## config.mk

```make
export PLATFORM = ihp-sg13g2
export DESIGN_NAME = cpu_fetch_sequencer
export DESIGN_NICKNAME = d
export VERILOG_FILES = /design/src/rtl/cpu_pkg.sv /design/src/rtl/cpu_next_pc.sv /design/src/rtl/cpu_fetch_sequencer.sv
export SDC_FILE = /design/constraint.sdc
export NUM_CORES = 1
export LEC_CHECK = 0
export BUFFER_PORTS_ARGS = -buffer_cell sg13g2_buf_2
export CAP_MARGIN = 20
export CELL_PAD_IN_SITES_DETAIL_PLACEMENT = 0
export CELL_PAD_IN_SITES_GLOBAL_PLACEMENT = 1
export CORE_MARGIN = 22
export CORE_UTILIZATION = 47
export CTS_CLUSTER_DIAMETER = 30
export DETAILED_ROUTE_END_ITERATION = 8
export PLACE_DENSITY = 0.84
export SYNTH_ARGS = -nofsm -noshare
export SYNTH_HDL_FRONTEND = slang
export SYNTH_HIERARCHICAL = 1
export SYNTH_SLANG_ARGS = --single-unit
```

## constraint.sdc

```tcl
create_clock -name clk -period 5.16 [get_ports clk]
set_input_delay 0.258 -clock clk [delete_from_list [all_inputs] [get_ports clk]]
set_output_delay 0.258 -clock clk [all_outputs]
set_load 0.01 [all_outputs]
```

## src/rtl/cpu_pkg.sv

```systemverilog
// rtl/cpu_pkg.sv - shared types and constants for the LEGv8 fetch sequencer
package cpu_pkg;

   typedef enum logic [2:0] {
      S_FETCH,
      S_WAIT,
      S_ISSUE,
      S_HALT,
      S_FAULT
   } state_t;

   localparam logic [10:0] OPC_HALT = 11'b11111111111;

   localparam int IMM26_MSB = 25;
   localparam int IMM26_LSB = 0;
   localparam int IMM19_MSB = 23;
   localparam int IMM19_LSB = 5;

   localparam int PC_INC = 4;

endpackage

```

## src/rtl/cpu_next_pc.sv

```systemverilog
// rtl/cpu_next_pc.sv - branch target computation and next-PC priority mux
module cpu_next_pc
   import cpu_pkg::*;
#(
   parameter int PC_W = 64
) (
   input  logic [PC_W-1:0] pc,
   input  logic [31:0]     inst,
   input  logic            branch,
   input  logic            branch_zero,
   input  logic            branch_nonzero,
   input  logic            alu_zero,
   output logic [PC_W-1:0] next_pc
);

   localparam int W26 = IMM26_MSB - IMM26_LSB + 1;
   localparam int W19 = IMM19_MSB - IMM19_LSB + 1;

   logic [PC_W-1:0] off26;
   logic [PC_W-1:0] off19;
   logic            unused_opcode;

   // Offsets are word counts: sign-extend to full width, then scale to bytes.
   assign off26 = {{(PC_W-W26){inst[IMM26_MSB]}}, inst[IMM26_MSB:IMM26_LSB]} << 2;
   assign off19 = {{(PC_W-W19){inst[IMM19_MSB]}}, inst[IMM19_MSB:IMM19_LSB]} << 2;

   assign unused_opcode = ^inst[31:26];

   always_comb begin
      next_pc = pc + PC_W'(PC_INC);
      if (branch)
         next_pc = pc + off26;
      else if (branch_zero && alu_zero)
         next_pc = pc + off19;
      else if (branch_nonzero && !alu_zero)
         next_pc = pc + off19;
   end

endmodule

```

## src/rtl/cpu_fetch_sequencer.sv

```systemverilog
// rtl/cpu_fetch_sequencer.sv - multicycle instruction fetch and next-PC sequencer
module cpu_fetch_sequencer
   import cpu_pkg::*;
#(
   parameter int          PC_W        = 64,
   parameter logic [63:0] RESET_PC    = 64'h0,
   parameter int          TIMEOUT_CYC = 16
) (
   input  logic            clk,
   input  logic            reset,
   output logic            imem_req,
   output logic [PC_W-1:0] imem_addr,
   input  logic            imem_ack,
   input  logic [31:0]     imem_rdata,
   output logic [31:0]     inst,
   output logic [10:0]     inst31_21,
   output logic            inst_valid,
   input  logic            inst_done,
   input  logic            branch,
   input  logic            branch_zero,
   input  logic            branch_nonzero,
   input  logic            alu_zero,
   output logic [PC_W-1:0] pc,
   output logic [31:0]     retired,
   output logic            halted,
   output logic            fault
);

   localparam logic [7:0] TMO_LAST = 8'(TIMEOUT_CYC - 1);

   state_t          state;
   logic [7:0]      wait_cnt;
   logic            req_q;
   logic [PC_W-1:0] next_pc;

   cpu_next_pc #(.PC_W(PC_W)) u_next_pc (
      .pc             (pc),
      .inst           (inst),
      .branch         (branch),
      .branch_zero    (branch_zero),
      .branch_nonzero (branch_nonzero),
      .alu_zero       (alu_zero),
      .next_pc        (next_pc)
   );

   assign imem_req  = req_q;
   assign imem_addr = pc;
   assign inst31_21 = inst[31:21];

   always_ff @(posedge clk or posedge reset) begin
      if (reset) begin
         state      <= S_FETCH;
         pc         <= RESET_PC[PC_W-1:0];
         req_q      <= 1'b0;
         inst       <= 32'h0;
         inst_valid <= 1'b0;
         retired    <= 32'h0;
         halted     <= 1'b0;
         fault      <= 1'b0;
         wait_cnt   <= 8'h0;
      end else begin
         case (state)
            S_FETCH: begin
               req_q <= 1'b1;
               state <= S_WAIT;
            end
            S_WAIT: begin
               if (imem_ack) begin
                  inst       <= imem_rdata;
                  inst_valid <= 1'b1;
                  req_q      <= 1'b0;
                  wait_cnt   <= 8'h0;
                  state      <= S_ISSUE;
               end else if (wait_cnt == TMO_LAST) begin
                  req_q <= 1'b0;
                  fault <= 1'b1;
                  state <= S_FAULT;
               end else begin
                  wait_cnt <= wait_cnt + 8'h1;
               end
            end
            S_ISSUE: begin
               // HALT is recognised from the opcode alone; it never retires.
               if (inst[31:21] == OPC_HALT) begin
                  inst_valid <= 1'b0;
                  halted     <= 1'b1;
                  state      <= S_HALT;
               end else if (inst_done) begin
                  pc         <= next_pc;
                  retired    <= retired + 32'h1;
                  inst_valid <= 1'b0;
                  state      <= S_FETCH;
               end
            end
            S_HALT: begin
               req_q      <= 1'b0;
               inst_valid <= 1'b0;
            end
            S_FAULT: begin
               req_q      <= 1'b0;
               inst_valid <= 1'b0;
            end
            default: begin
               req_q <= 1'b0;
               state <= S_FETCH;
            end
         endcase
      end
   end

endmodule

```

==> key figures, run 1 <==
Synthesis
  • Syn nets: 2098
  • Syn Area/Cell: ~13 um^2
  • Cell variety after synth: 41
  • Sequential fraction of the synthesis area: roughly 26%
  • Cell area after synthesis: 0.0273 mm^2
  • FF+latch count, synth: 143
  • Synthesis warning total: 4
  • Post-Syn Instances: 2058

STA
  • Rel. slew slack: 67.2%
  • Max-fanout violation count: 1
  • TNS Setup: 0 ns
  • Fin. max-slew vios: 0
  • Fin. Hold Viols: 0
  • Clk_skew: around 0.011 ns
  • Fmax: between 300 and 400 MHz
  • Slew of the pin with the lowest slew margin: 0.822 ns
  • Post-layout min period: 2.93 ns
  • RSZ-0062 raised after global routing: false
  • Setup violators final: 0
  • Tcrit/Tclk final: 56.8%

Clock tree
  • Worst-path clk slew: around 0.03 ns
  • Cts repair resizes: 0
  • TritonCTS buffer count: 49
  • Clock Tree Buf Depth: 3
  • Root buffer cell: buf_8
  • H-tree levels: 5
  • Clk sinks: 143
  • Setup Fix Bufs, Post-CTS: 0
  • Worst-Skew Late Latency: between 0.3 and 0.4 ns
  • CTS tree: built
  • Hold_buf cts: 0

Critical path
  • R2R setup slack: 2.23 ns
  • Slowest cell on the critical path: a221oi_1
  • Critical Path, Cell by Cell: xor2_1, nand4_1, nor4_2, and3_1, a221oi_1, o21ai_1, a221oi_1, a221oi_1, mux2_2, mux2_1, o21ai_1, mux2_1
  • Crit-path max FO: 8
  • Critical Setup Path Class: reg -> reg
  • Worst Setup Start Kind: flop
  • CP delay by family, top: compound AO/OA/AOI/OAI gates
  • Worst R2R Start: inst[17]
  • CP Data Required Time: 5.42 ns
  • Worst r2r path cells: 12
  • CP peak stage delay: 0.39 ns
  • Crit path buf inv count: 0
  • Crit-path most repeated cell: a221oi_1
  • Crit path capture type: flop
  • Worst R2R End: imem_addr[62]
  • CP arrival: 3.19 ns

GRT
  • Largest net degree at the start of global routing: 17
  • GRT Total Usage: 11.5%
  • Vias in the first global route: around 15000
  • Global-route wire length before repair: 109 mm
  • Antenna violations before repair: 0
  • Gr ovfl total: 0

Floorplanning
  • Die height: between 200 and 300 um
  • Die area: between 0.08 and 0.09 mm^2
  • # IOs: ~250
  • Tapcells: 0
  • # rows: 63
  • Initial Util: 47.6%
  • Chip Width: 285 um
  • Core Region: 0.0574 mm^2

Pwr
  • Flop pwr share: 29.5%
  • Combinational share of power: 54.0%
  • Sw power: ~3500 uW
  • Power, Total: 8300 uW
  • Leak Pwr: 1.90 uW
  • Peak supply drop: 8.29 mV
  • Int Pwr: 4810 uW
  • Clock Power Share: roughly 17%
  • Pwr per Cell Area: 286 mW/mm^2
  • Net Sw Frac: 42.1%

Layout
  • FF+latch area: between 0.007 and 0.008 mm^2
  • Commonest non-fill, non-tap cell in the layout: buf_2
  • Antenna cells: 0
  • Area grow syn2layout: 6.35%
  • Layout fillers: between 3000 and 4000
  • Multi-input gate area: 0.0163 mm^2
  • Post-layout net count: 2267
  • Most frequent cells in the layout: buf_2 (247), buf_1 (210), nand2_1 (169), nor2_1 (150), dfrbpq_1 (143)
  • Layout cell share with drive strength beyond 1: approximately 15%

Outcome
  • Status: finished, violations left
  • Failing checks: fanout limit

Detailed routing
  • Pre-antenna DRT Iters: 5
  • Wire per inst: 32.3 um
  • Residual DRC: 0
  • Drt total wl: slightly above 70 mm
  • Post-route ant nets: 0
  • Drt first-iter violations: 1273
  • Via count: roughly 16000
  • Vias/cell: 6.99

Hold path
  • WHS Endpoint: state[1]
  • Hold-critical path depth: 2
  • Hold_sp: inst_done
  • Worst min path class: in -> reg

Placed design
  • PortBufs: 246
  • Post-DP HPWL: 58.1 mm
  • Routability-driven placement congestion ratio: 0.552

Flow run
  • Max_cap viols: 0
==> cell usage after synthesis, drive strengths merged <==
| cell type | number | area [um^2] |
|---|---|---|
| nor2 | 153 | 1120 |
| or2 | 35 | 318 |
| or4 | 14 | 203 |
| mux2 | 119 | 2160 |
| nor2b | 28 | 258 |
| or3 | 15 | 191 |
| inv | 66 | 361 |
| a22oi | 36 | 391 |
| and4 | 14 | 203 |
| o21ai | 126 | 1140 |
| a221oi | 53 | 769 |
| nand2 | 172 | 1260 |
| a21o | 44 | 561 |
| nand2b | 32 | 296 |
| and2 | 66 | 601 |
| nand3b | 16 | 203 |
| dfrbpq | 143 | 7010 |
| and3 | 23 | 292 |
| xor2 | 44 | 639 |
| a21oi | 132 | 1220 |
| nand4 | 60 | 653 |
| xnor2 | 112 | 1630 |
| nand3 | 93 | 844 |
| nor4 | 49 | 642 |
| nor3 | 74 | 751 |
| buf | 339 | 3620 |
==> per-layer routing <==
layer | vias to the layer above | routed length [um] | global-route usage, %
Metal5 | - | 95 | 0
Metal2 | 7436 | 34900 | 27.9
Metal3 | 740 | 32800 | 18.5
Metal1 | 7464 | - | -
Metal4 | 10 | 4550 | 0.587
==> state kept, by name (all words and copies together), names as in the netlist <==
| name | cells |
|---|---|
| imem_addr | 64 |
| inst | 32 |
| retired | 32 |
| wait_cnt | 8 |
| state | 3 |
| fault | 1 |
| halted | 1 |
| imem_req | 1 |
| inst_valid | 1 |
==> power groups by stage <==
stage               clock (uW)  sequential (uW)  combinational, uW
floorplan                    0             2380               3630
global placement             0             2440               4340
detailed placement           0             2470               4390
CTS                       1380             2460               4420
global route              1430             2510               4870
finish                    1370             2450               4480
==> how the worst max path moves through the flow <==
stage	start	end	slack, ns	cells after the start
4_1_cts	inst[17]	imem_addr[62]	2.25	12
3_3_place_gp	inst[17]	imem_addr[62]	2.38	12
2_1_floorplan	reset	fault	2.25	1
5_1_grt	inst[17]	imem_addr[62]	2.00	12
6_report	inst[17]	imem_addr[62]	2.23	12
3_5_place_dp	inst[17]	imem_addr[62]	2.27	12
==> per-stage QoR <==
stage                     setup WS [ns]  instance area [um^2]  hold WS, ns  instances  util [%]
final                              2.23                 29100       0.0615       2240      50.6
after global routing               2.00                 29100       0.0113       2240      50.6
after CTS                          2.25                 29100       0.0152       2240      50.6
after detailed placement           2.27                 27500        0.276       2176      47.9
after global placement             2.38                 27500        0.276       2176      47.9
after floorplan                    2.25                 27300        0.285       2058         -
==> layout make-up <==
type,count,area share (%)
clock buffers,49,5.18
clock inverters,15,0.281
inverters,66,1.24
multi-input cells,1510,56.2
flip-flops and latches,143,24.1
repair buffers,457,13.0
==> cell families (layout without fill, tap and decap cells) <==
family | count (synthesis) | count (layout) | synth area share [%]
buffers and inverters | 405 | 587 | 14.6
multiplexers | 119 | 119 | 7.91
XOR/XNOR | 156 | 156 | 8.29
AO/OA/AOI/OAI | 391 | 391 | 14.9
flip-flops | 143 | 143 | 25.6
AND/OR/NAND/NOR | 844 | 844 | 28.7
(Power assumes the default switching activity.)
==> inputs of run 2 (changes only) <==
Settings changed: CORE_UTILIZATION 47 to 42, PLACE_DENSITY 0.84 to 0.79.
Clock period 5.16 ns to 2.5 ns, I/O delays scaled along.
==> run 2 against run 1 <==
The flow still finishes with violations (fanout limit). First-iteration DRC count increased by 0.47%. Sequential power grew 110%. Combinational power increased by 120%. Cell count is 7.1% higher. Die area rose by 10%. Worst hold slack better by 0.024 ns. Fmax grew 20%. Final area rose by 6.1%. Clock skew increased by 0.011 ns. Sequential cell count is the same. Critical path type unchanged. Largest cell class unchanged.
==> key figures, run 2 (synthesized netlist as in run 1, its figures left out) <==
STA
  • Slew of the pin with the lowest slew margin: approximately 0.50 ns
  • Max-fanout violation count: 1
  • Post-layout min period: 2.45 ns
  • Rel. slew slack: 80.1%
  • Fin. max-slew vios: 0
  • WHS: between 0.08 and 0.09 ns
  • Clk_skew: between 0.02 and 0.025 ns
  • Worst setup slack after layout: 0.0529 ns
  • Tcrit/Tclk final: 97.9%
  • Fin. Hold Viols: 0
  • Setup violators final: 0
  • Fmax: 409 MHz
  • TNS Setup: 0 ns

Pwr
  • Clock Power Share: 15.8%
  • Flop pwr share: 28.6%
  • Sw power: 7310 uW
  • Combinational share of power: 55.5%
  • Pwr per Cell Area: 573 mW/mm^2
  • Int Pwr: just over 10000 uW
  • Net Sw Frac: 41.3%
  • Peak supply drop: between 10 and 15 mV
  • Leak Pwr: 2.26 uW

Critical path
  • Crit-path max FO: 7
  • Worst R2R End: imem_addr[50]
  • Critical Setup Path Class: reg -> reg
  • Worst R2R Start: inst[17]
  • CP peak stage delay: 0.25 ns
  • Crit path buf inv count: 4
  • CP Depth: 15
  • Worst Setup Start Kind: flop
  • Critical Path, Cell by Cell: buf_1, a21o_1, a221oi_1, o21ai_1, a21o_1, a221oi_1, buf_1, o21ai_1, a221oi_1, a221oi_1, buf_4, buf_1, a221oi_1, xnor2_1, mux2_1
  • CP Data Required Time: approximately 2.8 ns
  • CP arrival: 2.72 ns
  • Crit-path most repeated cell: a221oi_1
  • R2R setup slack: ~0.053 ns
  • Crit path from: inst[17]
  • Slowest cell on the critical path: a221oi_1
  • Crit path capture type: flop
  • CP delay by family, top: compound AO/OA/AOI/OAI gates
  • Worst r2r path cells: 15

Layout
  • Multi-input gate area: 0.0164 mm^2
  • FF+latch area: around 0.0070 mm^2
  • Most frequent cells in the layout: buf_2 (286), buf_1 (278), nand2_1 (168), nor2_1 (146), dfrbpq_1 (137)
  • Commonest non-fill, non-tap cell in the layout: buf_2
  • Area grow syn2layout: 12.9%
  • Layout fillers: 3972
  • Max reg flops: 64
  • Antenna cells: 0
  • Post-layout net count: between 2000 and 2500
  • Layout cell share with drive strength beyond 1: 17.2%

Placed design
  • Placement Setup Slack: 0.0192 ns
  • PortBufs: about 250
  • Post-DP HPWL: ~61 mm
  • Routability-driven placement congestion ratio: 0.562

Hold path
  • Worst min path class: in -> async

Clock tree
  • Root buffer cell: buf_8
  • Worst-Skew Late Latency: between 0.3 and 0.4 ns
  • CTS tree: built
  • Worst-path clk slew: 0.03 ns
  • Clk sinks: between 100 and 150
  • Clock Tree Buf Depth: 3
  • TritonCTS buffer count: 49
  • H-tree levels: 5

Floorplanning
  • Core Region: 0.0646 mm^2
  • Die area: about 0.089 mm^2
  • # IOs: 247
  • Chip Width: 299 um
  • Tapcells: 0
  • Initial Util: 42.3%
  • # rows: 67
  • Die height: 299 um

GRT
  • GRT Total Usage: ~11%
  • Largest net degree at the start of global routing: 17
  • Vias in the first global route: 15700
  • Antenna violations before repair: 0
  • Global-route wire length before repair: approximately 110 mm
  • Gr ovfl total: 0

Detailed routing
  • Via count: about 16000
  • Pre-antenna DRT Iters: 5
  • Residual DRC: 0
  • Drt total wl: around 76 mm
  • Post-route ant nets: 0
  • Wire per inst: 31.6 um
  • Drt first-iter violations: 1279
  • Vias/cell: 6.76

Outcome
  • Status: finished, violations left
  • Failing checks: fanout limit

Flow run
  • Max_cap viols: 0
## run 2: changes by cell type in the layout (fill, tap and decap cells not counted), moves of 3 or more
cell           delta
buf_1            +68
buf_2            +39
dlygate4sd3_1    +35
buf_4            +15
dfrbpq_1          -6
dfrbpq_2          +6
nor2_1            -4
nor2_2            +4
nor3_1            -4
nor3_2            +4
a21o_1            -3
a21o_2            +3
buf_8             +3
## run 2: worst reg2reg max path: cells and delay by family (launching register included)
| kind | cells | stage delay (ns) |
|---|---|---|
| AOI/OAI and AO/OA | 9 | 1.38 |
| xor gates and xnor gates | 1 | 0.15 |
| buffers and inverters | 4 | 0.50 |
| DFF | 1 | 0.19 |
| muxes | 1 | 0.11 |
## run 2: layout make-up
| cell class | count | share of cell area (%) |
|---|---|---|
| repair buffers | 617 | 17.7 |
| clock inverters | 15 | 0.265 |
| multi-input cells | 1510 | 53.2 |
| clock buffers | 49 | 4.88 |
| inverters | 66 | 1.18 |
| flip-flops and latches | 143 | 22.7 |
## run 2: repair_timing
item                                    4_1_cts  5_1_grt
setup buffers                                 1       34
pin swaps                                     1       21
resized for setup                             0       41
endpoints found under the setup margin        1       27
hold endpoints to repair                     38        0
hold buffers                                 35        0
## run 2: per-layer routing
layer | GRT usage [%] | share of wire, % | vias up | wire [um]
Metal1 | - | - | 7800 | -
Metal2 | 26.5 | 49 | 7635 | 37000
Metal3 | 17.3 | 45 | 771 | 33800
Metal4 | 0.375 | 6.6 | 15 | 5010
Metal5 | 0 | 0.15 | - | 115
## run 2: power by group through the flow
stage	Clock [uW]	Combinational, uW	Sequential (uW)
finish	2800	9820	5070
global route	2960	10700	5200
detailed placement	0	9430	5080
global placement	0	9350	5050
floorplan	0	7490	4890
CTS	2840	9540	5060
## run 2: how the worst max path moves through the flow
stage / to / slack, ns
floorplan: imem_addr[62] / 0.35
global placement: imem_addr[56] / 0.05
detailed placement: imem_addr[56] / 0.02
CTS: imem_addr[60] / 0.03
global route: imem_addr[9] / -0.03
finish: imem_addr[50] / 0.05
## run 2: metrics by stage
step                std cells  area (um^2)  total power, uW  util (%)
floorplan                2058        27300            12400         -
global placement         2266        28300            14400      43.8
detailed placement       2266        28300            14500      43.8
CTS                      2366        30400            17400      47.2
global route             2400        30800            18800      47.8
finish                   2400        30800            17700      47.8
==> inputs of run 3 (changes only) <==
Settings changed: ABC_AREA from default to 1, CORE_UTILIZATION 42 to 41.
==> run 3 against run 2 <==
The run ends with fanout limit, setup timing unresolved. Power rose by 36%. Register-to-register slack worse by 1.5 ns. Clock skew decreased by 0.0067 ns. Worst hold slack improved by 0.028 ns. Synthesized area grew 0.16%. Non-clock buffer count increased by 549. Synthesized cell count increased by 15%. Combinational power grew 63%. Highest routed layer unchanged.
==> key figures, run 3 <==
Critical path
  • Worst Setup Start Kind: flop
  • CP peak stage delay: 0.22 ns
  • CP Data Required Time: between 2 and 3 ns
  • CP Depth: 50
  • Slowest cell on the critical path: dfrbpq_2
  • Crit-path max FO: 4
  • Crit path capture type: flop
  • CP delay by family, top: buffers and inverters
  • Worst r2r path cells: 50
  • CP arrival: 4.25 ns
  • Crit-path most repeated cell: buf_1
  • Critical Setup Path Class: reg -> reg
  • Crit path buf inv count: 31

STA
  • Fin. max-slew vios: 0
  • Post-layout min period: 3.99 ns
  • Clk_skew: 0.0157 ns
  • Fin. Hold Viols: 0
  • Rel. slew slack: between 80% and 90%
  • Worst setup slack after layout: -1.49 ns
  • Max-fanout violation count: 1
  • Slew of the pin with the lowest slew margin: about 0.35 ns
  • RSZ-0062 raised after global routing: true
  • Fmax: 251 MHz
  • Setup violators final: 48
  • Tcrit/Tclk final: 160%

Floorplanning
  • Tapcells: 0
  • # rows: 68
  • Die height: 302 um
  • # IOs: 247
  • Die area: between 0.09 and 0.1 mm^2
  • Initial Util: 41.2%
  • Chip Width: about 300 um
  • Core Region: 0.0664 mm^2

GRT
  • GRT Total Usage: around an eighth
  • Metal2 GRT Util: approximately 30%
  • Antenna violations before repair: 0
  • Metal4 Usage GRT: 1.84%
  • Most used routing layer: Metal2
  • Routing usage on Metal3: a little under a fifth
  • Vias in the first global route: ~20000
  • Largest net degree at the start of global routing: 17
  • Gr ovfl total: 0
  • Global-route wire length before repair: 130 mm

Layout
  • Most frequent cells in the layout: buf_1 (796), inv_1 (341), buf_2 (315), nor2_1 (260), nand2_1 (259)
  • Area grow syn2layout: 35.6%
  • Multi-input gate area: 0.0169 mm^2
  • Layout cell share with drive strength beyond 1: 18.9%
  • Commonest non-fill, non-tap cell in the layout: buf_1
  • Layout fillers: 3958
  • Antenna cells: 0
  • Max reg flops: 64
  • FF+latch area: 0.00701 mm^2
  • Final cell count without fillers: 3399
  • Post-layout net count: 3426

Synthesis
  • Cell variety after synth: 37
  • Most frequent cell after synthesis: nand2_1
  • Synth cell count leaders: nand2_1 (404), inv_1 (332), nor2_1 (267), a21oi_1 (248), buf_1 (151)
  • Syn Area/Cell: 11.6 um^2
  • Syn nets: 2409
  • Cell area after synthesis: 0.0274 mm^2
  • Sequential fraction of the synthesis area: 25.6%
  • Largest cells by area after synthesis: dfrbpq_1 (26%), nand2_1 (11%), a21oi_1 (8.2%)
  • Share of the synthesized area in the top cell type: around a quarter
  • Synthesis warning total: 4
  • Post-Syn Instances: 2369
  • Leading area contributor after synthesis: dfrbpq_1
  • FF+latch count, synth: roughly 140
  • Dominant synthesized flop cell: dfrbpq_1

Placed design
  • PortBufs: 246
  • Post-DP HPWL: 60.4 mm
  • Routability-driven placement congestion ratio: 0.571
  • Dpl cells: about 3000
  • Placement Setup Slack: -1.24 ns

Detailed routing
  • Via count: 19300
  • Post-route ant nets: 0
  • Wire per inst: 24.1 um
  • Drt first-iter violations: about 1100
  • Residual DRC: 0
  • Vias/cell: 5.67
  • Pre-antenna DRT Iters: 5
  • Drt total wl: a little over 80 mm

Clock tree
  • H-tree levels: 5
  • Worst-Skew Late Latency: 0.39 ns
  • Clock Tree Buf Depth: 3
  • Clk sinks: 143
  • Worst-path clk slew: 0.03 ns
  • Root buffer cell: buf_8
  • TritonCTS buffer count: 49
  • CTS tree: built

Pwr
  • Leak Pwr: ~2 uW
  • Peak supply drop: about 26 mV
  • Net Sw Frac: 45.2%
  • Sw power: about 11000 uW
  • Int Pwr: 13100 uW
  • Pwr per Cell Area: between 600 and 700 mW/mm^2
  • Power, Total: 24000 uW
  • Combinational share of power: between 60% and 70%
  • Clock Power Share: 11.8%
  • Flop pwr share: 21.4%

Flow run
  • Max_cap viols: 0

Outcome
  • Status: finished, violations left
  • Failing checks: fanout limit, setup timing

Hold path
  • Hold-critical path depth: 6
  • Worst min path class: in -> reg
[run 3: cell types whose count changed in the layout (fill, tap and decap cells not counted), moves of 40 or more]
cell,before,now
a221oi_1,53,7
xor2_1,44,89
nand4_1,60,20
nand2_1,168,259
and2_1,65,20
inv_1,79,341
nand2_2,4,159
a21oi_1,126,231
nor2_1,146,260
buf_1,278,796
[run 3: layer usage]
layer | wire length, um | share of wire (%)
Metal5 | 58 | 0.071
Metal4 | 6300 | 7.7
Metal3 | 35000 | 43
Metal2 | 40700 | 50
[run 3: power by group through the flow]
| stage | logic [uW] | clock network, uW | registers [uW] |
|---|---|---|---|
| floorplan | 9250 | 0 | 4940 |
| CTS | 15400 | 2860 | 5130 |
| finish | 16000 | 2830 | 5130 |
| global placement | 13300 | 0 | 5110 |
| global route | 17700 | 2980 | 5250 |
| detailed placement | 13500 | 0 | 5140 |
[run 3: worst paths after layout]
path / from / slack [ns] / endpoint
max: imem_addr[2] / -1.49 / imem_addr[18]
min: inst_done / 0.11 / state[0]
max reg2reg: imem_addr[2] / -1.49 / imem_addr[18]
min reg2reg: halted / 0.28 / halted
max in group asynchronous: reset / 1.71 / retired[0]
min in group asynchronous: reset / 0.19 / wait_cnt[6]
[run 3: cell type report]
class | count | area share (%)
clock buffer | 49 | 4.05
clock inverter | 15 | 0.220
inverter | 353 | 5.34
multi-input combinational | 1673 | 45.6
sequential | 143 | 18.9
timing repair buffer | 1166 | 25.9
[run 3: logic make-up after synthesis]
| group | after synthesis | synth area share [%] |
|---|---|---|
| AND/OR/NAND/NOR | 1002 | 29.7 |
| buffers and inverters | 553 | 15.2 |
| AO/OA/AOI/OAI | 397 | 13.7 |
| multiplexers | 96 | 6.36 |
| XOR/XNOR | 178 | 9.44 |
| flip-flops | 143 | 25.6 |
[run 3: metrics by stage]
step	utilization (%)	hold slack (ns)	setup TNS, ns	cell area [um^2]
after CTS	56.9	0.0787	-37.26	37800
final	55.9	0.113	-47.19	37100
after floorplan	-	0.250	-19.67	27500
after detailed placement	47.6	0.275	-27.79	31600
after global placement	47.6	0.272	-23.37	31600
after global routing	55.9	0.0853	-60.08	37100
[run 3: timing repair]
item / in CTS / in global routing
hold endpoints to repair: 35 / 0
hold buffers: 34 / 0
endpoints found under the setup margin: 40 / 52
pin swaps: 44 / 64
gates resized for setup: 122 / 106
setup buffers: 499 / 92
[run 3: worst min-delay path: stages]
cell	delay, ns
buf_2	0.06
nor2_1	0.04
nor3_1	0.09
inv_1	0.07
nand2_1	0.04
nand2_1	0.04
